$ cat src/rtl/lane_bus_pkg.sv
// lane_bus_pkg: shared types for the lane bus arbiter slice.
// Holds default lane geometry, the beat payload type and FSM states.
package lane_bus_pkg;

  localparam int NLANE_D = 3;
  localparam int DW_D    = 8;

  typedef logic [0:NLANE_D-1][DW_D-1:0] lane_beat_t;

  typedef enum logic {
    IDLE = 1'b0,
    LOCK = 1'b1
  } arb_state_e;

  // Index width for n requesters, never below one bit.
  function automatic int idx_w(input int n);
    return (n > 1) ? $clog2(n) : 1;
  endfunction

endpackage

$ cat src/rtl/lane_bus_arbiter_rr_pick.sv
// rr_pick: combinational round-robin priority picker.
// Ports: req_i request vector, last_i previous winner,
//        found_o any request, win_o first request after last_i.
module rr_pick
  import lane_bus_pkg::*;
#(
  parameter  int N  = 2,
  localparam int IW = idx_w(N)
) (
  input  logic [N-1:0]  req_i,
  input  logic [IW-1:0] last_i,
  output logic          found_o,
  output logic [IW-1:0] win_o
);

  int idx;

  // Scan last_i+1 .. last_i+N modulo N; the first hit wins.
  always_comb begin
    found_o = 1'b0;
    win_o   = '0;
    idx     = 0;
    for (int k = 1; k <= N; k++) begin
      idx = (int'(last_i) + k) % N;
      if (!found_o && req_i[IW'(idx)]) begin
        found_o = 1'b1;
        win_o   = IW'(idx);
      end
    end
  end

endmodule

$ cat src/rtl/lane_bus_arbiter.sv
// lane_bus_arbiter: round-robin burst arbiter for a multi-lane byte bus.
// Ports: req_valid/req_last/req_data/req_ready per producer;
//        out_valid/out_last/out_data/out_src/out_ready to the consumer;
//        busy (grant locked), owner (last grant), err_burst (forced release).
module lane_bus_arbiter
  import lane_bus_pkg::*;
#(
  parameter  int NREQ      = 2,
  parameter  int NLANE     = NLANE_D,
  parameter  int DW        = DW_D,
  parameter  int MAX_BURST = 16,
  localparam int IDW       = idx_w(NREQ)
) (
  input  logic                                clk,
  input  logic                                rst_n,
  input  logic [NREQ-1:0]                     req_valid,
  input  logic [NREQ-1:0]                     req_last,
  input  logic [NREQ-1:0][0:NLANE-1][DW-1:0]  req_data,
  output logic [NREQ-1:0]                     req_ready,
  output logic                                out_valid,
  output logic                                out_last,
  output logic [0:NLANE-1][DW-1:0]            out_data,
  output logic [IDW-1:0]                      out_src,
  input  logic                                out_ready,
  output logic                                busy,
  output logic [IDW-1:0]                      owner,
  output logic                                err_burst
);

  localparam int CW = $clog2(MAX_BURST + 1);

  arb_state_e state_q, state_d;
  logic [CW-1:0] cnt_q, cnt_d;

  logic           accept;
  logic           found;
  logic           fire;
  logic           last_w;
  logic           forced;
  logic [IDW-1:0] win;
  logic [IDW-1:0] sel;
  logic [CW-1:0]  beats;

  rr_pick #(
    .N(NREQ)
  ) u_pick (
    .req_i  (req_valid),
    .last_i (owner),
    .found_o(found),
    .win_o  (win)
  );

  // accept only looks at the output register, so out_ready reaches
  // req_ready through this single term.
  always_comb begin
    accept  = !out_valid || out_ready;
    sel     = (state_q == LOCK) ? owner : win;
    fire    = accept &&
              ((state_q == LOCK) ? req_valid[owner] : found);
    req_ready = '0;
    if (fire) req_ready[sel] = 1'b1;
    last_w  = req_last[sel];
    beats   = (state_q == LOCK) ? cnt_q + 1'b1 : CW'(1);
    // A non-last beat that fills the burst budget ends the grant.
    forced  = !last_w && (beats == CW'(MAX_BURST));
    state_d = state_q;
    cnt_d   = cnt_q;
    if (fire) begin
      if (!last_w && !forced) begin
        state_d = LOCK;
        cnt_d   = beats;
      end else begin
        state_d = IDLE;
        cnt_d   = '0;
      end
    end
  end

  always_ff @(posedge clk or negedge rst_n) begin
    if (!rst_n) begin
      state_q   <= IDLE;
      cnt_q     <= '0;
      owner     <= IDW'(NREQ - 1);
      out_valid <= 1'b0;
      out_last  <= 1'b0;
      out_data  <= '0;
      out_src   <= '0;
      err_burst <= 1'b0;
    end else begin
      state_q   <= state_d;
      cnt_q     <= cnt_d;
      err_burst <= fire && forced;
      if (fire) begin
        owner     <= sel;
        out_valid <= 1'b1;
        out_last  <= last_w || forced;
        out_data  <= req_data[sel];
        out_src   <= sel;
      end else if (out_ready) begin
        out_valid <= 1'b0;
      end
    end
  end

  assign busy = (state_q == LOCK);

endmodule

$ cat config.mk
export PLATFORM = asap7
export DESIGN_NAME = lane_bus_arbiter
export DESIGN_NICKNAME = d
export VERILOG_FILES = /design/src/rtl/lane_bus_pkg.sv /design/src/rtl/lane_bus_arbiter_rr_pick.sv /design/src/rtl/lane_bus_arbiter.sv
export SDC_FILE = /design/constraint.sdc
export NUM_CORES = 1
export LEC_CHECK = 0
export ABC_AREA = 1
export BUFFER_PORTS_ARGS = -buffer_cell BUFx4_ASAP7_75t_R
export CAP_MARGIN = 40
export CORE_MARGIN = 1.5
export CORE_UTILIZATION = 46
export CORNER = WC
export DETAILED_ROUTE_END_ITERATION = 16
export GPL_TIMING_DRIVEN = 0
export MAX_ROUTING_LAYER = M5
export PLACE_DENSITY_LB_ADDON = 0.25
export SETUP_SLACK_MARGIN = 30.0
export SLEW_MARGIN = 10
export SYNTH_ARGS = -nofsm -noshare
export SYNTH_HDL_FRONTEND = slang
export SYNTH_SLANG_ARGS = --single-unit
$ cat constraint.sdc
# times in ps, capacitances in fF
create_clock -name clk -period 345 [get_ports clk]
set_input_delay 17.25 -clock clk [delete_from_list [all_inputs] [get_ports clk]]
set_output_delay 17.25 -clock clk [all_outputs]
set_load 2 [all_outputs]
==> impl_results.md, run 1 <==
* Top cells by area, synth: DFFASRHQNx1 44%, NAND2x1 16%, OAI21x1 12%
* GRT Resource Usage Total at 0.106
* Routed wl M3 at 405 µm
* H-tree levels at 2
* Clk buf depth at 2
* CP cell instances: BUFx3 -> BUFx6f -> NOR3x2 -> OAI21x1 -> BUFx3 -> BUFx6f -> BUFx6f -> BUFx6f -> AO21x1 -> OAI21x1
* Final ANT Viol Nets at 0
* Core area at approximately 63 µm²
* Register bit total from synthesis at 35
* Worst-Margin Slew at 235 ps
* Starting Density at 0.479
* Via density per instance at between 5 and 6
* Setup CP Type: flop to flop
* CP max stage cell: DFFASRHQNx1
* Worst min path class: input pin to flop
* Crit share post-route at 1.20
* Fin. max-slew vios at 0
* Final Util at 0.807
* Total power at 635 µW
* Critical Path Sink Type: flop
* WL M2 at 270 µm
* Yosys top cell area share at 0.437
* Peak VDD IR at 4470 µV
* Vias in the first global route at 2618
* Synthesized area per cell at 0.136 µm²
* Die Height at 11.1 µm
* Pin count of the biggest net entering global routing at 36
* Register area share after synthesis at 0.437
* Clock Latency Late Sink at 78 ps
* Status: complete, but fails checks
* Die ar. at 124 µm²
* Top Ports at 87
* Final-report setup violation count at 37
* WL/cell at 1.69 µm
* Post-Synthesis Cell Area at roughly 30 µm²
* RSZ-0062 raised after global routing: yes
* DR WL M4 at between 80 and 90 µm
* Share of layout cells above drive strength 1 at 0.458
* Worst Setup Slack, final at -69.3 ps
* HPWL Detailed at 542 µm
* GPL Wtd Cong at ~0.57
* Cell leakage power at roughly 600 nW
* Num CTS Buffers at 5
* Pre-Repair DR Iteration Count at 3
* Pwr/cell area at between 10000 and 15000 nW/µm²
* Clk_skew at 10.2 ps
* Synth warn at 1
* Hold Vio Cnt, Final at 0
* DRC viols at 0
* Hold WS at 2.02 ps
* CTS tree: done
* Slew HR at 0.267
* Iteration-0 DRC Markers at 70
* Syn-to-layout area delta at 68.4%
* Clock root cell: BUFx2
* Gr ovfl total at 0
* Die W at around 11 µm
* Worst-path fanout max at 5
* Num rows at 29
* Fmax at 2410 MHz
* Clk sinks at 35
* Violated checks: setup timing
* Crit start category: flop
* Critical path required time at 394 ps
* Most common cell on crit path: BUFx6f
* Pre-CTS WS at -85.0 ps
* First-pass GRT wire length at ~1.3 mm
* Slowest stage delay, CP at 104 ps
* Setup TNS at -2104 ps
* Maxcap violations at 0
* Vias at 2714
* Ant. Diodes at 0
* Worst Path Arrival at 463 ps
* Top cell type by total area after synthesis: DFFASRHQNx1
* Tmin final at 414 ps
* Final Net Count at 478
* Post-synthesis cell type count at 25
* I/O Buffers at 86
* Clk slew on worst S/H paths at roughly 48 ps
* Final WL at 815 µm
* Syn Inst Count at roughly 220
-- critical path, delay by kind of cell, from the launching register on --
family                 cells  cell delay, ps
AO/OA/AOI/OAI              3              71
buffers and inverters      6             195
flip-flops                 1             104
AND/OR/NAND/NOR            1              15
-- power breakdown --
part | internal, mW | leakage (nW) | switching (mW)
sequential | 0.143 | 78.4 | 0.0289
combinational | 0.216 | 498 | 0.191
clock | 0.0254 | 10.8 | 0.0302
-- per-layer routing --
metal	vias up	GRT usage	share of wire
M2	1420	0.161	0.33
M7	-	-	0
M1	1055	-	-
M3	186	0.162	0.50
M4	53	0.0386	0.10
M5	0	0.0355	0.066
M6	0	-	0
-- cell type report --
class,count,area [µm²]
flip-flops and latches,35,13.3
inverters,39,1.95
plain buffers,10,2.13
fillers,275,12.2
repair buffers,158,15.7
well taps,58,1.69
multi-input cells,139,14.2
tie cells,35,1.53
clock buffers,8,0.714
-- worst paths after layout --
kind	from	endpoint	slack, ps	cells past startpoint
max reg2reg	owner$_DFFE_PN1P_	out_data[9]$_DFFE_PN0P_	-69	10
min	req_data[3]	out_data[3]$_DFFE_PN0P_	2	4
min in group asynchronous	rst_n	out_data[9]$_DFFE_PN0P_	31	3
max	owner$_DFFE_PN1P_	out_data[9]$_DFFE_PN0P_	-69	10
min reg2reg	out_data[22]$_DFFE_PN0P_	out_data[22]$_DFFE_PN0P_	81	1
max in group asynchronous	rst_n	owner$_DFFE_PN1P_	203	3
-- repair_timing --
action,in CTS,in global routing
gates cloned,3,0
setup endpoints to repair,38,38
resized for setup,56,14
pin swaps,8,4
hold buffers,35,4
hold endpoints to repair,53,3
setup buffers,27,3
-- cells by family (layout without fill, tap and decap cells) --
kind of cell    count (synthesis)  after routing  synth area share
simple gates                   76             76             0.234
compound gates                 63             63             0.220
buf+inv                        49            215             0.108
flops                          35             35             0.437
other cells                     1             35           0.00144
-- synthesized netlist by cell type --
master / instances
AND2x2: 2
AND3x1: 1
AO21x1: 26
AOI211x1: 1
AOI21x1: 3
AOI22x1: 1
BUFx12f: 3
BUFx2: 2
BUFx3: 3
BUFx4f: 2
DFFASRHQNx1: 35
INVx1: 34
INVx2: 2
INVx3: 1
INVx4: 2
NAND2x1: 54
NAND2x2: 2
NAND3x1: 3
NOR2x1: 7
NOR2x2: 1
NOR3x1: 1
OAI21x1: 32
OR2x2: 3
OR3x1: 2
TIEHIx1: 1
-- layout by cell type, fill, tap and decap left out, types with 2 or more instances in the layout --
master	instances
BUFx6f	20
OR2x2	3
NOR2x2	3
NAND2x1	53
TIEHIx1	35
AO21x1	26
OR3x1	2
BUFx4	83
BUFx12f	7
INVx1	34
OAI21x1	32
BUFx3	6
AND2x2	2
DFFASRHQNx1	35
BUFx2	56
AOI21x1	3
NOR2x1	5
BUFx4f	2
NAND2x2	3
NAND3x1	2
-- per-stage QoR --
step	instances	cell area, µm²
floorplan	258	31.9
global placement	402	42.3
detailed placement	402	42.3
CTS	475	50.1
global route	482	51.2
finish	482	51.2
-- flip-flops by register name (all words and copies together) (netlist names) --
| signal | count |
|---|---|
| busy | 1 |
| cnt_q | 5 |
| err_burst | 1 |
| out_data | 24 |
| out_last | 1 |
| out_src | 1 |
| out_valid | 1 |
| owner | 1 |
(Power assumes the default switching activity.)
==> inputs of run 2 (changes only) <==
CORE_UTILIZATION = 47   (was 46)
CTS_BUF_LIST = BUFx4_ASAP7_75t_R BUFx8_ASAP7_75t_R   (was default)
==> run 2 against run 1 <==
  * The flow still finishes with violations (setup timing)
  * Cell area about the same
  * First-iteration DRC count down 13%
  * Sequential power about the same
  * Combinational power rose by 8.3%
  * Final cell count is 3.3% lower
  * Non-clock buffer count is 16 lower
  * Fmax grew 2.7%
  * Utilization up 1.2 points
  * Critical path depth decreased by 3
  * Routed wire length is 1.2% higher
  * Largest cell class unchanged
==> impl_results.md, run 2 (synthesis gave the netlist of run 1 again) <==
* Placed Area at 42.3 µm² (unchanged)
* Cell leakage power at 611 nW (+4.1%)
* Num rows at 29 (unchanged)
* Reg-to-reg startpoint: owner$_DFFE_PN1P_
* Maxcap violations at 0 (unchanged)
* FF-to-FF setup slack at -58 ps (+11 ps)
* Die Height at 11.0 µm (-0.78%)
* H-tree levels at 2 (unchanged)
* Final-report setup violation count at 37 (unchanged)
* Clock root cell: BUFx4
* Clock Latency Late Sink at 79 ps (about the same)
* Critical path required time at 328 ps (-66 ps)
* Share of layout cells above drive strength 1 at 0.439 (-0.0188)
* CP cell instances: BUFx3 -> INVx4 -> AOI21x1 -> OAI21x1 -> BUFx3 -> NOR2x2 -> BUFx6f
* Hold Vio Cnt, Final at 0 (unchanged)
* Design Area, Final at 51.2 µm² (about the same)
* GPL Wtd Cong at 0.520 (-8.4%)
* Clk slew on worst S/H paths at 33 ps (-15 ps)
* WL/cell at 1.77 µm (+4.7%)
* Starting Density at 0.486 (+0.00648)
* Worst-path fanout max at 3 (-2)
* Most frequent cells in the layout: 88 x BUFx4, 53 x NAND2x1, 35 x DFFASRHQNx1, 35 x TIEHIx1, 34 x INVx1
* Dpl cells at 402 (unchanged)
* Most common cell on crit path: BUFx3
* Fill cell count at 248 (-9.8%)
* Peak VDD IR at 4110 µV (-8.2%)
* Clk sinks at 35 (unchanged)
* Largest delay share family, worst path: buffers and inverters
* Setup TNS at -1706 ps (+398 ps)
* Pin count of the biggest net entering global routing at 35 (-2.8%)
* Setup crit start: owner$_DFFE_PN1P_
* CP max stage cell: DFFASRHQNx1
* Clk_skew at 5.19 ps (-4.97 ps)
* Crit start category: flop
* Vias at 2647 (-2.5%)
* Gr ovfl total at 0 (unchanged)
* Final ANT Viol Nets at 0 (unchanged)
* Fin cells at 466 (-3.3%)
* Hold WS at 0.636 ps (-1.38 ps)
* Die ar. at 122 µm² (-1.6%)
* I/O Buffers at 86 (unchanged)
* Worst R2R End: out_data[9]$_DFFE_PN0P_
* Most common cell after layout, fill and taps aside: BUFx4
* Iteration-0 DRC Markers at 61 (-13%)
* Syn-to-layout area delta at 68.6% (about the same)
* Buf/Inv on CP at 4 (-2)
* Vias in the first global route at 2571 (-1.8%)
* Multi-input gate area at 14.3 µm² (+0.41%)
* CP endpoint: req_ready[1]
* Min-Delay Startpoint: req_data[37]
* Violated checks: setup timing
* Regs by FF count: out_data (24), cnt_q (5)
* Clk buf depth at 2 (unchanged)
* GRT Resource Usage Total at 0.104 (-0.00230)
* Slew HR at 0.269 (+0.00254)
* Final Net Count at 462 (-3.3%)
* First-pass GRT wire length at 1.25 mm (-2.7%)
* Worst Setup Slack, final at -58.3 ps (+11.0 ps)
* Pre-Repair DR Iteration Count at 4 (+1)
* Crit share post-route at 1.17 (-0.0320)
* Worst-Margin Slew at 234 ps (-0.811 ps)
* Tmin final at 403 ps (-11.0 ps)
* HPWL Detailed at 542 µm (about the same)
* Num CTS Buffers at 5 (unchanged)
* Via density per instance at 5.68 (+0.88%)
* Top Ports at 87 (unchanged)
* Reg2reg path depth at 8 (-2)
* Ant. Diodes at 0 (unchanged)
* Slowest stage delay, CP at 106 ps (+2 ps)
* Total power at 685 µW (+8.0%)
* Register area at 13.3 µm² (unchanged)
* Critical Path Sink Type: primary output
* Core area at 62.6 µm² (-1.3%)
* CTS tree: done
* Fin. max-slew vios at 0 (unchanged)
* Status: complete, but fails checks
* Largest register by flop count: out_data
* Die W at 11.0 µm (-0.78%)
* Final WL at 825 µm (+1.2%)
* Worst min path class: input pin to flop
* Setup CP Type: flop to primary output
* Worst Path Arrival at 386 ps (-77 ps)
* DRC viols at 0 (unchanged)
* Fmax at 2480 MHz (+2.7%)
* Pwr/cell area at 13400 nW/µm² (+7.9%)
* Stages on worst setup path at 7 (-3)
* RSZ-0062 raised after global routing: yes
* Max FFs per register at 24 (unchanged)
run 2: cell types whose count changed in the layout (fill, tap and decap cells not counted), moves of 2 or more:
cell | previous run | this run
BUFx12f | 7 | 14
BUFx8 | 0 | 2
BUFx2 | 56 | 31
BUFx6f | 20 | 13
BUFx4f | 2 | 4
BUFx4 | 83 | 88
run 2: report_power, final:
| part | total [mW] | leakage [nW] | switching (mW) | internal [mW] |
|---|---|---|---|---|
| logic | 0.442 | 516 | 0.197 | 0.244 |
| registers | 0.173 | 78.4 | 0.0300 | 0.143 |
| clock network | 0.0704 | 16.5 | 0.0308 | 0.0396 |
run 2: per-stage QoR:
step | util | setup slack, ps
floorplan | - | -47.1
global placement | 0.677 | -83.8
detailed placement | 0.677 | -86.3
CTS | 0.792 | -55.3
global route | 0.819 | -73.7
finish | 0.819 | -58.3
run 2: area by class of cell:
cell class,instances,area share
tie cells,35,0.0299
clock buffers,8,0.0188
inverters,39,0.0384
flip-flops and latches,35,0.259
multi-input cells,139,0.279
repair buffers,142,0.300
well taps,58,0.0330
plain buffers,10,0.0416
run 2: repair_timing:
item	CTS	global route
setup buffers	24	12
setup endpoints to repair	38	39
cloned	4	0
gates resized for setup	75	14
pin swaps	8	10
hold buffers	12	5
endpoints found under the hold margin	40	4
run 2: routing by layer:
metal	vias to the layer above	share of wire	routed length (µm)	global-route usage
M7	-	0	0	-
M6	0	0	0	-
M5	0	0.063	52	0.0364
M4	51	0.097	80	0.0398
M3	170	0.51	420	0.160
M2	1404	0.33	271	0.154
M1	1022	-	-	-
run 2: tightest hold or removal path, delay by kind of cell:
family | cells | cell delay [ps]
AO/OA/AOI/OAI | 2 | 38
buffers and inverters | 1 | 34
AND/OR/NAND/NOR | 1 | 17
run 2: worst min-delay path by stage:
stage / end / slack (ps) / cells past startpoint
6_report: out_data[13]$_DFFE_PN0P_ / 0.6 / 4
5_1_grt: out_data[19]$_DFFE_PN0P_ / -0.07 / 4
4_1_cts: out_data[13]$_DFFE_PN0P_ / 0.3 / 4
3_5_place_dp: out_data[14]$_DFFE_PN0P_ / 51 / 1
3_3_place_gp: out_data[14]$_DFFE_PN0P_ / 51 / 1
2_1_floorplan: owner$_DFFE_PN1P_ / -26 / 0
==> inputs of run 3 (changes only) <==
==> constraint.sdc (replaced) <==
# times in ps, capacitances in fF
create_clock -name clk -period 345 [get_ports clk]
set_input_delay 51.75 -clock clk [delete_from_list [all_inputs] [get_ports clk]]
set_output_delay 51.75 -clock clk [all_outputs]
set_load 2 [all_outputs]
==> run 3 against run 2 <==
  * The run still ends with setup timing unresolved
  * Power is 8.2% lower
  * Utilization is 5.3 points lower
  * Register-to-register slack worse by 24 ps
  * Die area stayed put
  * Combinational power is 13% lower
  * Final cell count is 4.9% lower
  * Cell area is 6.4% lower
  * Critical path type unchanged
==> impl_results.md, run 3 (synthesis gave the netlist of run 1 again) <==
* Status: complete, but fails checks
* Violated checks: setup timing
* GPL Wtd Cong at 0.520 (unchanged)
* Slew HR at 0.600 (+0.331)
* Placed Area at 42.3 µm² (unchanged)
* CP max stage cell: DFFASRHQNx1
* Hold Vio Cnt, Final at 0 (unchanged)
* Pwr/cell area at 13100 nW/µm² (-1.9%)
* CTS tree: done
* WL/cell at 1.69 µm (-4.6%)
* Vias at 2473 (-6.6%)
* Slowest stage delay, CP at 95 ps (-11 ps)
* Max FFs per register at 24 (unchanged)
* Fin. max-slew vios at 0 (unchanged)
* Syn-to-layout area delta at 57.7%
* Most frequent cells in the layout: 88 x BUFx4, 53 x NAND2x1, 35 x DFFASRHQNx1, 35 x TIEHIx1, 34 x INVx1
* Internal Pwr Total at 384 µW (-10%)
* Design Area, Final at 47.9 µm² (-6.4%)
* Ant. Diodes at 0 (unchanged)
* Routed wl M3 at 369 µm (-12%)
* Worst Setup Slack, final at -83.9 ps (-25.6 ps)
* Via density per instance at 5.58 (-1.7%)
* Sw Share at 0.389 (+0.0119)
* Critical Path Sink Type: primary output
* Largest delay share family, worst path: buffers and inverters
* Buf/Inv on CP at 4 (unchanged)
* Worst Path Arrival at 377 ps (-9 ps)
* Hold WS at 12.2 ps (+11.5 ps)
* Share of layout cells above drive strength 1 at 0.403 (-0.0361)
* Most common cell after layout, fill and taps aside: BUFx4
* Setup CP Type: flop to primary output
* HPWL Detailed at 542 µm (unchanged)
* Peak VDD IR at 3740 µV (-9.0%)
* Critical path required time at 293 ps (-34 ps)
* Pre-Repair DR Iteration Count at 2 (-2)
* Pin count of the biggest net entering global routing at 36 (+2.9%)
* Tmin final at 429 ps (+25.6 ps)
* H-tree levels at 2 (unchanged)
* Multi-input gate area at 14.2 µm² (-0.92%)
* Iteration-0 DRC Markers at 47 (-23%)
* Final WL at 748 µm (-9.3%)
* Maxcap violations at 0 (unchanged)
* Worst-path fanout max at 6 (+3)
* Cell leakage power at 546 nW (-11%)
* Register area at 13.3 µm² (unchanged)
* Top Ports at 87 (unchanged)
* Final Net Count at 439 (-5.0%)
* Worst min path class: input pin to asynchronous set/reset pin
* DR top layer: M5
* Num rows at 29 (unchanged)
* I/O Buffers at 86 (unchanged)
* CP cell instances: BUFx12 -> INVx5 -> AOI21x1 -> OAI21x1 -> BUFx3 -> NOR2x2 -> BUFx6f
* GRT Resource Usage Total at 0.0945 (-0.00911)
* Total power at 629 µW (-8.2%)
* DR WL M4 at 79 µm (-1.3%)
* Clock Latency Late Sink at 78 ps (about the same)
* Fmax at 2330 MHz (-6.0%)
* Clk slew on worst S/H paths at 33 ps (about the same)
* NetSw at 245 µW (-5.3%)
* Final Util at 0.766 (-0.0527)
* Clk sinks at 35 (unchanged)
* Fill cell count at 305 (+23%)
* Num CTS Buffers at 5 (unchanged)
* Comb pwr share at 0.614 (-0.030)
* First-pass GRT wire length at 1.14 mm (-9.0%)
* Core area at 62.6 µm² (unchanged)
* Die ar. at 122 µm² (unchanged)
* Reg power frac at 0.274 (+0.021)
* DRC viols at 0 (unchanged)
* Final ANT Viol Nets at 0 (unchanged)
* Die W at 11.0 µm (unchanged)
* Vias in the first global route at 2404 (-6.5%)
* Worst-Margin Slew at 128 ps (-106 ps)
* Largest register by flop count: out_data
* RSZ-0062 raised after global routing: yes
* Die Height at 11.0 µm (unchanged)
* Crit start category: flop
* Final-report setup violation count at 38 (+2.7%)
* Clk_skew at 3.95 ps (-1.24 ps)
* Regs by FF count: out_data (24), cnt_q (5)
* Clock root cell: BUFx4
* Crit share post-route at 1.24 (+0.0742)
* Gr ovfl total at 0 (unchanged)
* WL M2 at 245 µm (-9.6%)
* Clk buf depth at 2 (unchanged)
* Clock power share at 0.111 (+0.008)
* Starting Density at 0.486 (unchanged)
-- run 3: timing repair --
item	CTS	global route
resized for setup	30	29
endpoints found under the setup margin	39	39
gates cloned	0	3
endpoints found under the hold margin	34	0
pin swaps	5	8
setup buffers	20	9
hold buffers	1	0
-- run 3: final timing paths --
path | to | slack, ps | start | cells past startpoint
min | out_data[14]$_DFFE_PN0P_ | 12 | rst_n | 2
min in group clk | out_valid$_DFFE_PN0P_ | 19 | out_ready | 3
max reg2reg | out_data[14]$_DFFE_PN0P_ | -82 | owner$_DFFE_PN1P_ | 9
max | req_ready[1] | -84 | busy$_DFFE_PN0P_ | 7
max in group asynchronous | owner$_DFFE_PN1P_ | 258 | rst_n | 2
min reg2reg | out_data[2]$_DFFE_PN0P_ | 81 | out_data[2]$_DFFE_PN0P_ | 1
-- run 3: per-stage QoR --
step	std cells	setup slack, ps	TNS [ps]
2_1_floorplan	258	-47.1	-1289
3_3_place_gp	402	-98.4	-2471
3_5_place_dp	402	-98.8	-2524
4_1_cts	431	-84.0	-2134
5_1_grt	443	-103	-3096
6_report	443	-83.9	-2541
-- run 3: final cells by class --
class	count	area share
Tie cell	35	0.0319
Inverter	39	0.0411
Multi-Input combinational cell	139	0.295
Timing Repair inverter	1	0.00213
Timing Repair Buffer	118	0.255
Clock buffer	8	0.0201
Tap cell	58	0.0353
Buffer	10	0.0423
Sequential cell	35	0.277
-- run 3: layer usage --
metal,up-vias,GRT usage
M3,167,0.140
M6,0,-
M7,-,-
M5,0,0.0378
M4,50,0.0385
M1,977,-
M2,1279,0.141
-- run 3: worst reg2reg max path, stage delays in order (launching register included) --
cell and delay (ps):
DFFASRHQNx1 104, BUFx3 45, NOR3x1 26, OAI21x1 29, BUFx3 41, BUFx2 33
BUFx6f 35, BUFx12f 33, AO21x1 39, OAI21x1 14
-- run 3: power groups by stage --
stage | logic [mW] | registers [mW] | clock network (mW)
after global routing | 0.405 | 0.175 | 0.0737
after floorplan | 0.209 | 0.173 | 0
after CTS | 0.354 | 0.172 | 0.0702
after global placement | 0.309 | 0.176 | 0
after detailed placement | 0.313 | 0.177 | 0
final | 0.386 | 0.173 | 0.0699
